===== config.mk =====
export PLATFORM = ihp-sg13g2
export DESIGN_NAME = mem_arb
export DESIGN_NICKNAME = d
export VERILOG_FILES = /design/src/rtl/mem_arb_pkg.sv /design/src/rtl/mem_arb_pick.sv /design/src/rtl/mem_arb.sv
export SDC_FILE = /design/constraint.sdc
export NUM_CORES = 1
export LEC_CHECK = 0
export BUFFER_PORTS_ARGS = -buffer_cell sg13g2_buf_2
export CAP_MARGIN = 20
export CORE_ASPECT_RATIO = 0.75
export CORE_MARGIN = 20
export CORE_UTILIZATION = 47
export DETAILED_ROUTE_END_ITERATION = 6
export PLACE_DENSITY = 0.86
export SETUP_SLACK_MARGIN = 0.05
export SLEW_MARGIN = 10
export SYNTH_ARGS = -nofsm -noshare
export SYNTH_HDL_FRONTEND = slang
export SYNTH_HIERARCHICAL = 1
export SYNTH_SLANG_ARGS = --single-unit

===== constraint.sdc =====
create_clock -name clk -period 1.65 [get_ports clk]
set_input_delay 0.0825 -clock clk [delete_from_list [all_inputs] [get_ports clk]]
set_output_delay 0.0825 -clock clk [all_outputs]
set_load 0.05 [all_outputs]

===== src/rtl/mem_arb_pkg.sv =====
// Shared types and default widths for the single-port memory arbiter.
package mem_pkg;

  localparam int unsigned DEF_AW = 32;
  localparam int unsigned DEF_DW = 32;

  typedef enum logic [1:0] {
    IDLE = 2'd0,
    REQ  = 2'd1,
    WAIT = 2'd2
  } arb_state_e;

  typedef enum logic {
    OWN_IF = 1'b0,
    OWN_LS = 1'b1
  } owner_e;

endpackage


===== src/rtl/mem_arb_pick.sv =====
// Two-way request picker: ls over if by default; alternating on ties when
// MEM_ARB_RR_EN is defined.
module arb_pick
  import mem_pkg::*;
(
`ifdef MEM_ARB_RR_EN
  input  owner_e last,
`endif
  input  logic   if_req,
  input  logic   ls_req,
  output logic   any,
  output owner_e win
);

  always_comb begin
    any = if_req | ls_req;
    win = OWN_IF;
`ifdef MEM_ARB_RR_EN
    // On a tie the side that was not granted last time goes first.
    if (if_req && ls_req) begin
      win = (last == OWN_LS) ? OWN_IF : OWN_LS;
    end else if (ls_req) begin
      win = OWN_LS;
    end
`else
    if (ls_req) begin
      win = OWN_LS;
    end
`endif
  end

endmodule


===== src/rtl/mem_arb.sv =====
// Arbitrates fetch and load/store ports onto one memory bus, one transaction
// at a time. Define MEM_ARB_RR_EN for round-robin instead of fixed ls priority.
module mem_arb
  import mem_pkg::*;
#(
  parameter int unsigned AW = DEF_AW,
  parameter int unsigned DW = DEF_DW
) (
  input  logic            clk,
  input  logic            rst,
  input  logic            if_req,
  input  logic [AW-1:0]   if_addr,
  output logic            if_gnt,
  output logic            if_rvalid,
  output logic [DW-1:0]   if_rdata,
  input  logic            ls_req,
  input  logic            ls_we,
  input  logic [DW/8-1:0] ls_be,
  input  logic [AW-1:0]   ls_addr,
  input  logic [DW-1:0]   ls_wdata,
  output logic            ls_gnt,
  output logic            ls_rvalid,
  output logic [DW-1:0]   ls_rdata,
  output logic            mem_req,
  output logic            mem_we,
  output logic [DW/8-1:0] mem_be,
  output logic [AW-1:0]   mem_addr,
  output logic [DW-1:0]   mem_wdata,
  input  logic            mem_gnt,
  input  logic            mem_rvalid,
  input  logic [DW-1:0]   mem_rdata,
  output logic            busy,
  output logic            err
);

  arb_state_e state, state_nxt;
  owner_e     owner;
  logic       pick_any;
  owner_e     pick_win;
  logic       take;
  logic       rsp;

  // The owner register doubles as the last-granted record for round-robin.
  arb_pick u_pick (
`ifdef MEM_ARB_RR_EN
    .last   (owner),
`endif
    .if_req (if_req),
    .ls_req (ls_req),
    .any    (pick_any),
    .win    (pick_win)
  );

  // Next state plus the combinational grant and response routing.
  always_comb begin
    state_nxt = state;
    take      = 1'b0;
    rsp       = 1'b0;
    if_gnt    = 1'b0;
    ls_gnt    = 1'b0;
    if_rvalid = 1'b0;
    ls_rvalid = 1'b0;
    if_rdata  = '0;
    ls_rdata  = '0;
    case (state)
      IDLE: begin
        if (pick_any && !rst) begin
          take      = 1'b1;
          state_nxt = REQ;
        end
      end
      REQ: begin
        if (mem_gnt) state_nxt = WAIT;
      end
      WAIT: begin
        if (mem_rvalid) begin
          rsp       = !rst;
          state_nxt = IDLE;
        end
      end
      default: state_nxt = IDLE;
    endcase
    if_gnt    = take && (pick_win == OWN_IF);
    ls_gnt    = take && (pick_win == OWN_LS);
    if_rvalid = rsp && (owner == OWN_IF);
    ls_rvalid = rsp && (owner == OWN_LS);
    if (if_rvalid) if_rdata = mem_rdata;
    if (ls_rvalid) ls_rdata = mem_rdata;
  end

  always_ff @(posedge clk) begin
    if (rst) begin
      state     <= IDLE;
      owner     <= OWN_IF;
      mem_req   <= 1'b0;
      mem_we    <= 1'b0;
      mem_be    <= '0;
      mem_addr  <= '0;
      mem_wdata <= '0;
      busy      <= 1'b0;
      err       <= 1'b0;
    end else begin
      state   <= state_nxt;
      mem_req <= (state_nxt == REQ);
      busy    <= (state_nxt != IDLE);
      if (take) begin
        owner <= pick_win;
        if (pick_win == OWN_LS) begin
          mem_we    <= ls_we;
          mem_be    <= ls_be;
          mem_addr  <= ls_addr;
          mem_wdata <= ls_wdata;
        end else begin
          mem_we    <= 1'b0;
          mem_be    <= '1;
          mem_addr  <= if_addr;
          mem_wdata <= '0;
        end
      end
      // Out-of-protocol memory events are flagged and otherwise ignored.
      if ((mem_rvalid && state != WAIT) || (mem_gnt && state != REQ)) begin
        err <= 1'b1;
      end
    end
  end

endmodule

# After elaboration in Yosys (flattened, before gate mapping)
# Cells that the tools add are included.
# Widths: inputs -> output; s select.
[op_classes]
reduce_logical = 11
mux = 15
eq_ne = 5
n_bitwise = 3
[ops]
columns = ["cell", "n"]
rows = [
  ["$mux 32", 4],
  ["$logic_and 1x1->1", 7],
  ["$mux 1", 6],
  ["$mux 2", 3],
  ["$pmux 2 s3", 1],
  ["$eq 2x1->1 const B", 2],
  ["$mux 4", 1],
  ["$eq 2x2->1 const B", 1],
  ["$logic_not 2->1", 1],
  ["$ne 2x1->1 const B", 1],
  ["$ne 2x2->1 const B", 1],
  ["$not 1->1", 2],
  ["$reduce_bool 2->1", 1],
  ["$logic_not 1->1", 1],
  ["$logic_or 1x1->1", 1],
  ["$or 1x1->1", 1],
]
[word_totals]
wordCells = 43
output_inout_bits = 140
inputBits = 139
ff_bits = 75

# Logic depth before layout (Yosys ltp)
# Gate-level depths: netlist of the first run.
[logic_depth]
word_depth = 5
depth_mapped = 8

# Hierarchy
# Netlist of the first run, hierarchy kept.
[modules_own_cells]
columns = ["mod", "cells_each", "n_inst", "seq_area_each_um2", "area_per_inst_um2"]
rows = [
  ["mem_arb", 413, 1, 3625.2, 7549.7],
  ["arb_pick", 2, 1, 0.0, 16.3],
]

# Least setup slack after synthesis of the first run
# OpenSTA, ideal clock, no wires.
[synth_path]
kind = "reg-to-output"
start = "reg state[0]"
end = "out ls_gnt"
path_buffers = 5
t_required_ns = 1.567
path_slack_ns = 0.430
arrival_time_ns = 1.138
path_stages_with_launch = 9
path_cell_list = "dfrbpq_1 -> buf_8 -> nor2b_1 -> buf_4 -> and2_1 -> buf_8 -> buf_16 -> buf_8 -> and2_1"
[synth_between]
elab_chain_len = 3
[synth_rtl]
columns = ["element", "line_no", "source"]
rows = [
  ["start: declaration", "mem_arb.sv:36", "arb_state_e state, state_nxt;"],
  ["start signal: assignment", "mem_arb.sv:103", "state <= state_nxt;"],
  ["$logic_not 2->1", "mem_arb.sv:65", "case (state)"],
  ["$mux 1", "mem_arb.sv:65", ""],
  ["$logic_and 1x1->1", "mem_arb.sv:84", "ls_gnt = take && (pick_win == OWN_LS);"],
  ["end: declaration", "mem_arb.sv:21", "output logic ls_gnt,"],
]
# No other way between the ends.

# Worst setup path after layout of the first run
[layout_path]
start = "reg state[1]"
end = "out ls_rdata[23]"
[layout_between]
elab_chain_len = 4
[layout_rtl]
columns = ["element", "line_no", "source"]
rows = [
  ["$eq 2x2->1", "mem_arb.sv:65", ""],
  ["$mux 1", "mem_arb.sv:65", ""],
  ["$logic_and 1x1->1", "mem_arb.sv:86", "ls_rvalid = rsp && (owner == OWN_LS);"],
  ["$mux 32", "mem_arb.sv:88", "if (ls_rvalid) ls_rdata = mem_rdata;"],
  ["end: declaration", "mem_arb.sv:23", "output logic [DW-1:0] ls_rdata,"],
]
# No other way between the ends.

==> reports/qor.yml, run 1 <==
synth.area.top_cells: "dfrbpq_1 48%, mux2_1 17%, and2_1 7.9%"
cp.required_ps: 1570
grt_pass1_vias: 4399
syn_area_sq_um: 7570
finalInstanceArea_sq_um: 11800
grt_max_degree: 17
htreeDepth: 4
synth-simple-area-share: 0.228
r2r_end: "mem_wdata[9]"
num_rows: 28
syn2layout_area_growth_pct: 55.9
synth_top_cell_by_area: "dfrbpq_1"
hold_violations: 0
fin_worst_skew_ps: 6.11
power.density_nw_per_um2: 487
netlist.area_leader.share: 0.479
synth_compound_area_frac: 0.0446
dr_wl_metal3_um: 10300
r2r_slack_ps: 300
crit_arrival_ps: 1430
ant_nets: 0
worstHoldPathType: "primary input to flop"
min-delay-start: "rst"
synth_comb_area_leader: "simple AND/OR/NAND/NOR gates"
ir_worst_vdd_mv: 5.95
tns_ps: 0
drv_slew: 0
tap_cells: 0
layout-drive-gt1-share: 0.360
critPathCaptureType: "primary output"
yosysSeqAreaShare: 0.479
first_pass_iters: 4
cts_tree: "built"
ys_ff_latch: 74
start_util: 0.490
netlist_instances: 415
wirelength_um: 24400
cts_buffer_depth: 2
worstReg2RegStart: "state[0]"
worstMarginPinSlew_ps: 305
num_antenna_cells: 0
min_to: "busy"
min_period_ps: 1510
grt_usage: 0.112
grt_pass1_wl_um: 34200
report.power.total_w: 0.00575
grt-ovfl-total: 0
maxCapViolations: 0
crit_path_max_fanout: 8
leakage_nw: 331
dieArea_sq_um: 28000
holdWs_ps: 5.36
relSlewSlack: 0.878
worst-setup-path-type: "flop to primary output"
yosys_warnings: 4
setup_viol: 0
period_share: 0.915
avgViaCountPerCell: 5.24
synth_mux_area_frac: 0.165
final_cell_mix: "282 x buf_2, 74 x dfrbpq_1, 74 x tiehi, 69 x mux2_1, 66 x and2_1"
final_common_cell: "buf_2"
fmax_ghz: 0.662
drv_fanout: 1
cts-root-buf: "buf_8"
synth_xor_area_frac: 0
final_nets: 974
clk_transition_reported_paths_ps: 30
io_buffers: 278
cts_num_sinks: 74
vias: 4399
violations: "max-fanout violations"
metal4WireLength_um: 635
metal2_length_um: 13500
wire_per_inst_um: 29.1
dpl_cell_area_sq_um: 10400
rsz0062_at_grt: "yes"
core_sq_um: 15400
synth_cell_types: 23
die_x_um: 187
start_kind: "flop"
drc: 0
ioPinCount: 279
worstHoldPathCells: 2
synth.avg_cell_area_sq_um: 18.2
routabilityCongestion: 0.590
dp_hpwl_um: 19300
numCtsBuffers: 17
clkLatencyLatePin_ps: 290
die_h_um: 150
worst_r2r_path_depth: 6
crit_start: "state[1]"
status: "complete, but fails checks"
antenna_found_initial: 0
first_iter_violations: 324
-- critical path: stages (launching register included) --
cell      delay, ps
dfrbpq_1        230
nand3b_1        170
nor3_2          150
buf_1           140
buf_1           180
and2_1          130
buf_2           150
-- synthesized netlist by cell type --
master,instances
nor3_1,1
a22oi_1,1
buf_4,2
nor4_1,1
mux2_1,69
nand4_1,33
nor2_1,4
nor3_2,2
o21ai_1,35
inv_1,5
buf_8,15
dfrbpq_1,74
buf_1,20
tiehi,1
nor2b_1,40
buf_16,1
nand3b_1,1
and2_1,66
nand2b_1,5
buf_2,2
a21oi_1,1
or2_1,2
nand2_1,34
-- per-stage QoR --
stage           util  cells  worst slack, ps
2_1_floorplan      -    488              430
3_5_place_dp   0.676    781              186
5_1_grt        0.764    839             21.7
3_3_place_gp   0.676    781              306
4_1_cts        0.763    838             50.9
6_report       0.764    839              140
-- metal layers --
layer,track usage,share of wire,up-vias
Metal5,0,0,-
Metal4,0.000164,0.026,0
Metal3,0.161,0.42,126
Metal2,0.303,0.55,2037
Metal1,-,-,2236
-- flip-flops by register name, indices dropped and copies added, names as in the netlist --
signal,flops
busy,1
err,1
mem_addr,32
mem_be,4
mem_wdata,32
mem_we,1
owner,1
state,2
-- worst max path at each step --
stage	to	slack, ps	cells past startpoint
after floorplan	ls_gnt	430	8
after global placement	mem_addr[26]	310	7
after detailed placement	mem_addr[22]	190	7
after CTS	ls_rdata[17]	50	6
after global routing	ls_rdata[23]	20	6
final	ls_rdata[23]	140	6
-- cell families (layout without fill, tap and decap cells) --
logic type	Yosys count	in the layout
and+or+nand+nor	189	189
DFF	74	74
muxes	69	69
buffers and inverters	45	396
AOI/OAI and AO/OA	37	37
other	1	74
-- layout make-up --
cell class                      count  area [sq um]
Sequential cell                    74          3630
Fill cell                         675          3650
Tie cell                           74           537
Clock inverter                      6          32.7
Inverter                            5          27.2
Clock buffer                       17           749
Timing Repair Buffer              368          3510
Multi-Input combinational cell    295          3310
-- report_power, final --
group          total, W  internal [W]  switching, W
logic          0.000990      0.000413      0.000577
clock network   0.00206       0.00146      0.000604
registers       0.00269       0.00264     0.0000577
-- timing repair --
action                                  in CTS  in global routing
endpoints found under the setup margin       0                 21
hold endpoints to repair                    34                  0
hold buffers                                34                  0
gates resized for setup                      0                  2
setup buffers                                0                  1
Power figures use the tool's default switching activity.
==> run 2: changes to the inputs <==
ABC_AREA = 1   (was unset)
HOLD_SLACK_MARGIN = 0.08   (was unset)
PLACE_DENSITY = 0.85   (was 0.86)
==> reports/qor.yml, run 2 <==
synth_cell_types: 20
htreeDepth: 4
wire_per_inst_um: 25.9
setup_viol: 0
wirelength_um: 28400
rsz0062_at_grt: "no"
metal4WireLength_um: 1570
dp_hpwl_um: 19600
cpMostUsedCell: "buf_1"
numCtsBuffers: 17
num_rows: 29
drv_fanout: 1
switching_share: 0.235
tap_cells: 0
grt_pass1_vias: 5649
cp.required_ps: 1820
synth_most_common_cell: "nand2_1"
grt_usage: 0.125
tns_ps: 0
fmax_ghz: 0.666
path_delay_family: "buffers and inverters"
netlist.area_leader.share: 0.447
slowest_stage: "dlygate4sd3_1"
clkLatencyLatePin_ps: 290
yosys_warnings: 4
status: "complete, but fails checks"
yosysSeqAreaShare: 0.447
final_nets: 1232
dieArea_sq_um: 29500
crit_path_max_fanout: 8
io_buffers: 278
start_kind: "primary input"
hold_violations: 0
metal2_length_um: 15300
cp_cell_sequence: "buf_2 > buf_1 > buf_1 > buf_1 > buf_1 > nand2_1 > o21ai_1 > dlygate4sd3_1 > nor2_2 > a21oi_1"
ir_worst_vdd_mv: 20.9
ant_nets: 0
cpPeakStageDelay_ps: 420
power_frac_clock: 0.346
start_util: 0.490
worstMarginPinSlew_ps: 306
cts-root-buf: "buf_8"
syn2layout_area_growth_pct: 66.1
first_pass_iters: 5
routabilityCongestion: 0.591
fill_cells: 613
num_antenna_cells: 0
die_h_um: 154
final_cell_mix: "280 x buf_2, 142 x nand2_1, 103 x dlygate4sd3_1, 87 x nor2_1, 79 x inv_1"
power.density_nw_per_um2: 446
final_common_cell: "buf_2"
die_x_um: 192
drv_slew: 0
comb_power_share: 0.201
cts_tree: "built"
final_cells: 1097
maxCapViolations: 0
dpl.cell_count: 965
synth_top_cell_by_area: "dfrbpq_1"
relSlewSlack: 0.878
crit_arrival_ps: 1670
fin_worst_skew_ps: 5.88
top_regs: "mem_addr: 32 flops, mem_wdata: 32 flops, mem_be: 4 flops"
period_share: 0.909
critPathCaptureType: "flop"
dpl_cell_area_sq_um: 11000
grt-ovfl-total: 0
worstHoldPathType: "primary input to flop"
synth.avg_cell_area_sq_um: 13.6
violations: "max-fanout violations"
avgViaCountPerCell: 5.19
ys_ff_latch: 74
clk_transition_reported_paths_ps: 30
antenna_found_initial: 0
dr_wl_metal3_um: 11500
grt_max_degree: 17
worst-setup-path-type: "primary input to flop"
min_period_ps: 1500
synth.area.top_cells: "dfrbpq_1 45%, nand2_1 13%, nor2_1 7.8%"
cts_num_sinks: 74
critPathBufInv: 6
grt_pass1_wl_um: 41500
ioPinCount: 279
netlist_instances: 596
drc: 0
cts_buffer_depth: 2
p_int_w: 0.00460
power.switching_w: 0.00141
leakage_nw: 329
layout-drive-gt1-share: 0.297
cts_resized: 0
core_sq_um: 16600
first_iter_violations: 399
sequentialPowerShare: 0.454
vias: 5692
ys.flop_type: "dfrbpq_1"
syn_area_sq_um: 8110
finalInstanceArea_sq_um: 13500
yosys-top-cells-count: "142 x nand2_1, 87 x nor2_1, 74 x dfrbpq_1, 73 x inv_1, 69 x a21oi_1"
-- run 2: cell count changes after synthesis, sizes merged, moves of 5 or more --
cell    change
nand4      -31
nand3b     +32
mux2       -69
buf         +9
nor2      +101
nand2b      -5
nor2b      -36
inv        +72
nand2     +110
a21oi      +68
and2       -66
-- run 2: area by class of cell --
| type | count | area [sq um] | share of cell area |
|---|---|---|---|
| Clock buffer | 17 | 749 | 0.0556 |
| Clock inverter | 6 | 32.7 | 0.00242 |
| Inverter | 77 | 430 | 0.0319 |
| Multi-Input combinational cell | 395 | 3330 | 0.247 |
| Sequential cell | 74 | 3630 | 0.269 |
| Tie cell | 74 | 537 | 0.0399 |
| Timing Repair Buffer | 454 | 4770 | 0.354 |
-- run 2: cells by family (layout without fill, tap and decap cells) --
family,after synthesis,after routing,share of synthesized area
flops,74,74,0.447
simple gates,292,292,0.295
buf+inv,126,554,0.142
compound gates,103,103,0.115
other cells,1,74,0.000894
-- run 2: per-layer routing --
layer / track usage / up-vias / share of wire
Metal2: 0.329 / 2640 / 0.54
Metal3: 0.183 / 228 / 0.41
Metal5: 0 / - / 0.00049
Metal4: 0.00714 / 6 / 0.055
Metal1: - / 2818 / -
-- run 2: final timing paths --
path                                   start            to  slack, ps  depth (start not counted)
worst min-delay path              if_addr[8]   mem_addr[8]        100                          5
worst max-delay path                  ls_req  mem_addr[26]        150                         10
worst max register to register      state[1]  mem_wdata[3]        380                          6
worst min register to register  mem_addr[12]  mem_addr[12]        300                          2
-- run 2: per-stage QoR --
step	total power, W	utilization	hold WS [ps]	setup WS, ps
4_1_cts	0.00598	0.810	80.2	71.9
6_report	0.00601	0.813	95.0	150
3_5_place_dp	0.00373	0.661	266	391
5_1_grt	0.00619	0.813	91.3	88.8
3_3_place_gp	0.00371	0.661	265	426
2_1_floorplan	0.00342	-	197	438
-- run 2: what timing repair did --
item,CTS,global route
hold endpoints to repair,74,0
setup buffers,0,6
setup endpoints to repair,0,55
hold buffers,103,0
-- run 2: power by group through the flow --
stage | sequential [W] | clock, W | combinational, W
4_1_cts | 0.00272 | 0.00209 | 0.00117
5_1_grt | 0.00274 | 0.00217 | 0.00128
2_1_floorplan | 0.00303 | 0 | 0.000391
3_3_place_gp | 0.00273 | 0 | 0.000979
6_report | 0.00273 | 0.00208 | 0.00121
3_5_place_dp | 0.00274 | 0 | 0.000990
-- run 2: worst min-delay path: stages --
cell     delay (ps)
buf_2            60
inv_1            50
o21ai_1          60
nor2_1           60
a21oi_1          40
==> run 3: changes to the inputs <==
ABC_AREA = unset   (was 1)
CORE_MARGIN = unset   (was 20)
PLACE_DENSITY = 0.86   (was 0.85)
==> reports/qor.yml, run 3 (synthesis results as in run 1) <==
status: "complete, but fails checks"
violations: "max-fanout violations"
syn2layout_area_growth_pct: 66.5
drc: 0
cts_num_sinks: 74
cts-root-buf: "buf_8"
antenna_found_initial: 0
vias: 4791
num_rows: 28
num_antenna_cells: 0
dp_hpwl_um: 18600
min_period_ps: 1490
setup_ws_ps: 158
grt_max_degree: 17
core_sq_um: 15400
final_cells: 889
hold_violations: 0
fmax_ghz: 0.670
place_ws_ps: 211
tap_cells: 0
htreeDepth: 4
maxCapViolations: 0
dieArea_sq_um: 26300
cts_tree: "built"
fin_worst_skew_ps: 7.91
setup_viol: 0
cts_buffer_depth: 2
first_iter_violations: 379
tns_ps: 0
grt_busiest_layer: "Metal2"
power.density_nw_per_um2: 464
crit_path_max_fanout: 8
relSlewSlack: 0.904
wirelength_um: 25600
critPathCaptureType: "primary output"
clkLatencyLatePin_ps: 290
final_common_cell: "buf_2"
ant_nets: 0
io_buffers: 278
numCtsBuffers: 17
slowest_stage: "dfrbpq_1"
worstHoldPathType: "primary input to flop"
grt_usage: 0.128
leakage_nw: 311
worst-setup-path-type: "flop to primary output"
cpMostUsedCell: "buf_2"
wire_per_inst_um: 28.8
avgViaCountPerCell: 5.39
critPathBufInv: 3
final_cell_mix: "287 x buf_2, 82 x dlygate4sd3_1, 74 x dfrbpq_1, 74 x tiehi, 69 x mux2_1"
drv_slew: 0
grt_pass1_vias: 4696
layout-drive-gt1-share: 0.345
cp_cell_sequence: "nand3b_1 > nor3_2 > buf_1 > buf_2 > and2_1 > buf_2"
path_delay_family: "buffers and inverters"
worstMarginPinSlew_ps: 240
ir_worst_vdd_mv: 16.9
grt_pass1_wl_um: 37500
dpl.cell_count: 779
grt.metal4_usage: 0.00821
start_kind: "flop"
clk_transition_reported_paths_ps: 30
crit_arrival_ps: 1410
drv_fanout: 1
use_metal2: 0.342
first_pass_iters: 5
top_regs: "mem_addr: 32 flops, mem_wdata: 32 flops, mem_be: 4 flops"
cpPeakStageDelay_ps: 220
die_h_um: 145
ioPinCount: 279
start_util: 0.490
rsz0062_at_grt: "no"
holdWs_ps: 89.2
grt-ovfl-total: 0
routabilityCongestion: 0.657
grtUsagemetal3: 0.181
final_nets: 1024
cp.required_ps: 1570
die_x_um: 182
period_share: 0.904
## run 3: cell types whose count changed in the layout (fill, tap and decap cells not counted), sizes merged, moves of 21 or more
cell | before | now
nand2 | 144 | 34
nor2 | 105 | 4
inv | 83 | 11
mux2 | 0 | 69
a21oi | 69 | 1
and2 | 0 | 66
nor2b | 4 | 40
nand3b | 33 | 1
nand4 | 2 | 33
dlygate4sd3 | 103 | 82
## run 3: layer usage
layer | wire (um) | share of wire
Metal2 | 13400 | 0.52
Metal4 | 1680 | 0.066
Metal5 | 9 | 0.00035
Metal3 | 10500 | 0.41
## run 3: repair_timing
| action | CTS | global route |
|---|---|---|
| setup endpoints to repair | 0 | 23 |
| endpoints found under the hold margin | 61 | 3 |
| setup buffers | 0 | 5 |
| gates resized for setup | 0 | 5 |
| hold buffers | 78 | 4 |
## run 3: path summary, 6_finish.rpt
check             cells after the start          start  slack, ps            end
hold / removal                        4     mem_rvalid         90       state[1]
hold reg to reg                       2  mem_wdata[10]        300  mem_wdata[10]
setup reg to reg                      6       state[1]        360   mem_wdata[6]
setup / recovery                      6       state[1]        160   ls_rdata[26]
## run 3: layout make-up
class | instances | area, sq um
Timing Repair Buffer | 418 | 4310
Clock inverter | 6 | 32.7
Sequential cell | 74 | 3630
Inverter | 5 | 27.2
Clock buffer | 17 | 749
Tie cell | 74 | 537
Multi-Input combinational cell | 295 | 3310
Fill cell | 556 | 2840
## run 3: report_power, final
part           switching, W  internal (W)  total, W
Clock              0.000607       0.00146   0.00207
Sequential        0.0000569       0.00264   0.00269
Combinational      0.000600      0.000487   0.00109
## run 3: worst reg2reg max path, stage by stage, from the launching register on
cell      delay [ps]
dfrbpq_1         210
nor2_1           140
buf_1            190
buf_1            170
buf_1            190
nand4_1          190
o21ai_1           70
## run 3: metrics by stage
step           power [W]  utilization  area (sq um)
5_1_grt          0.00601        0.816         12600
4_1_cts          0.00583        0.809         12500
3_3_place_gp     0.00361        0.676         10400
6_report         0.00584        0.816         12600
2_1_floorplan    0.00333            -          8100
3_5_place_dp     0.00363        0.676         10400
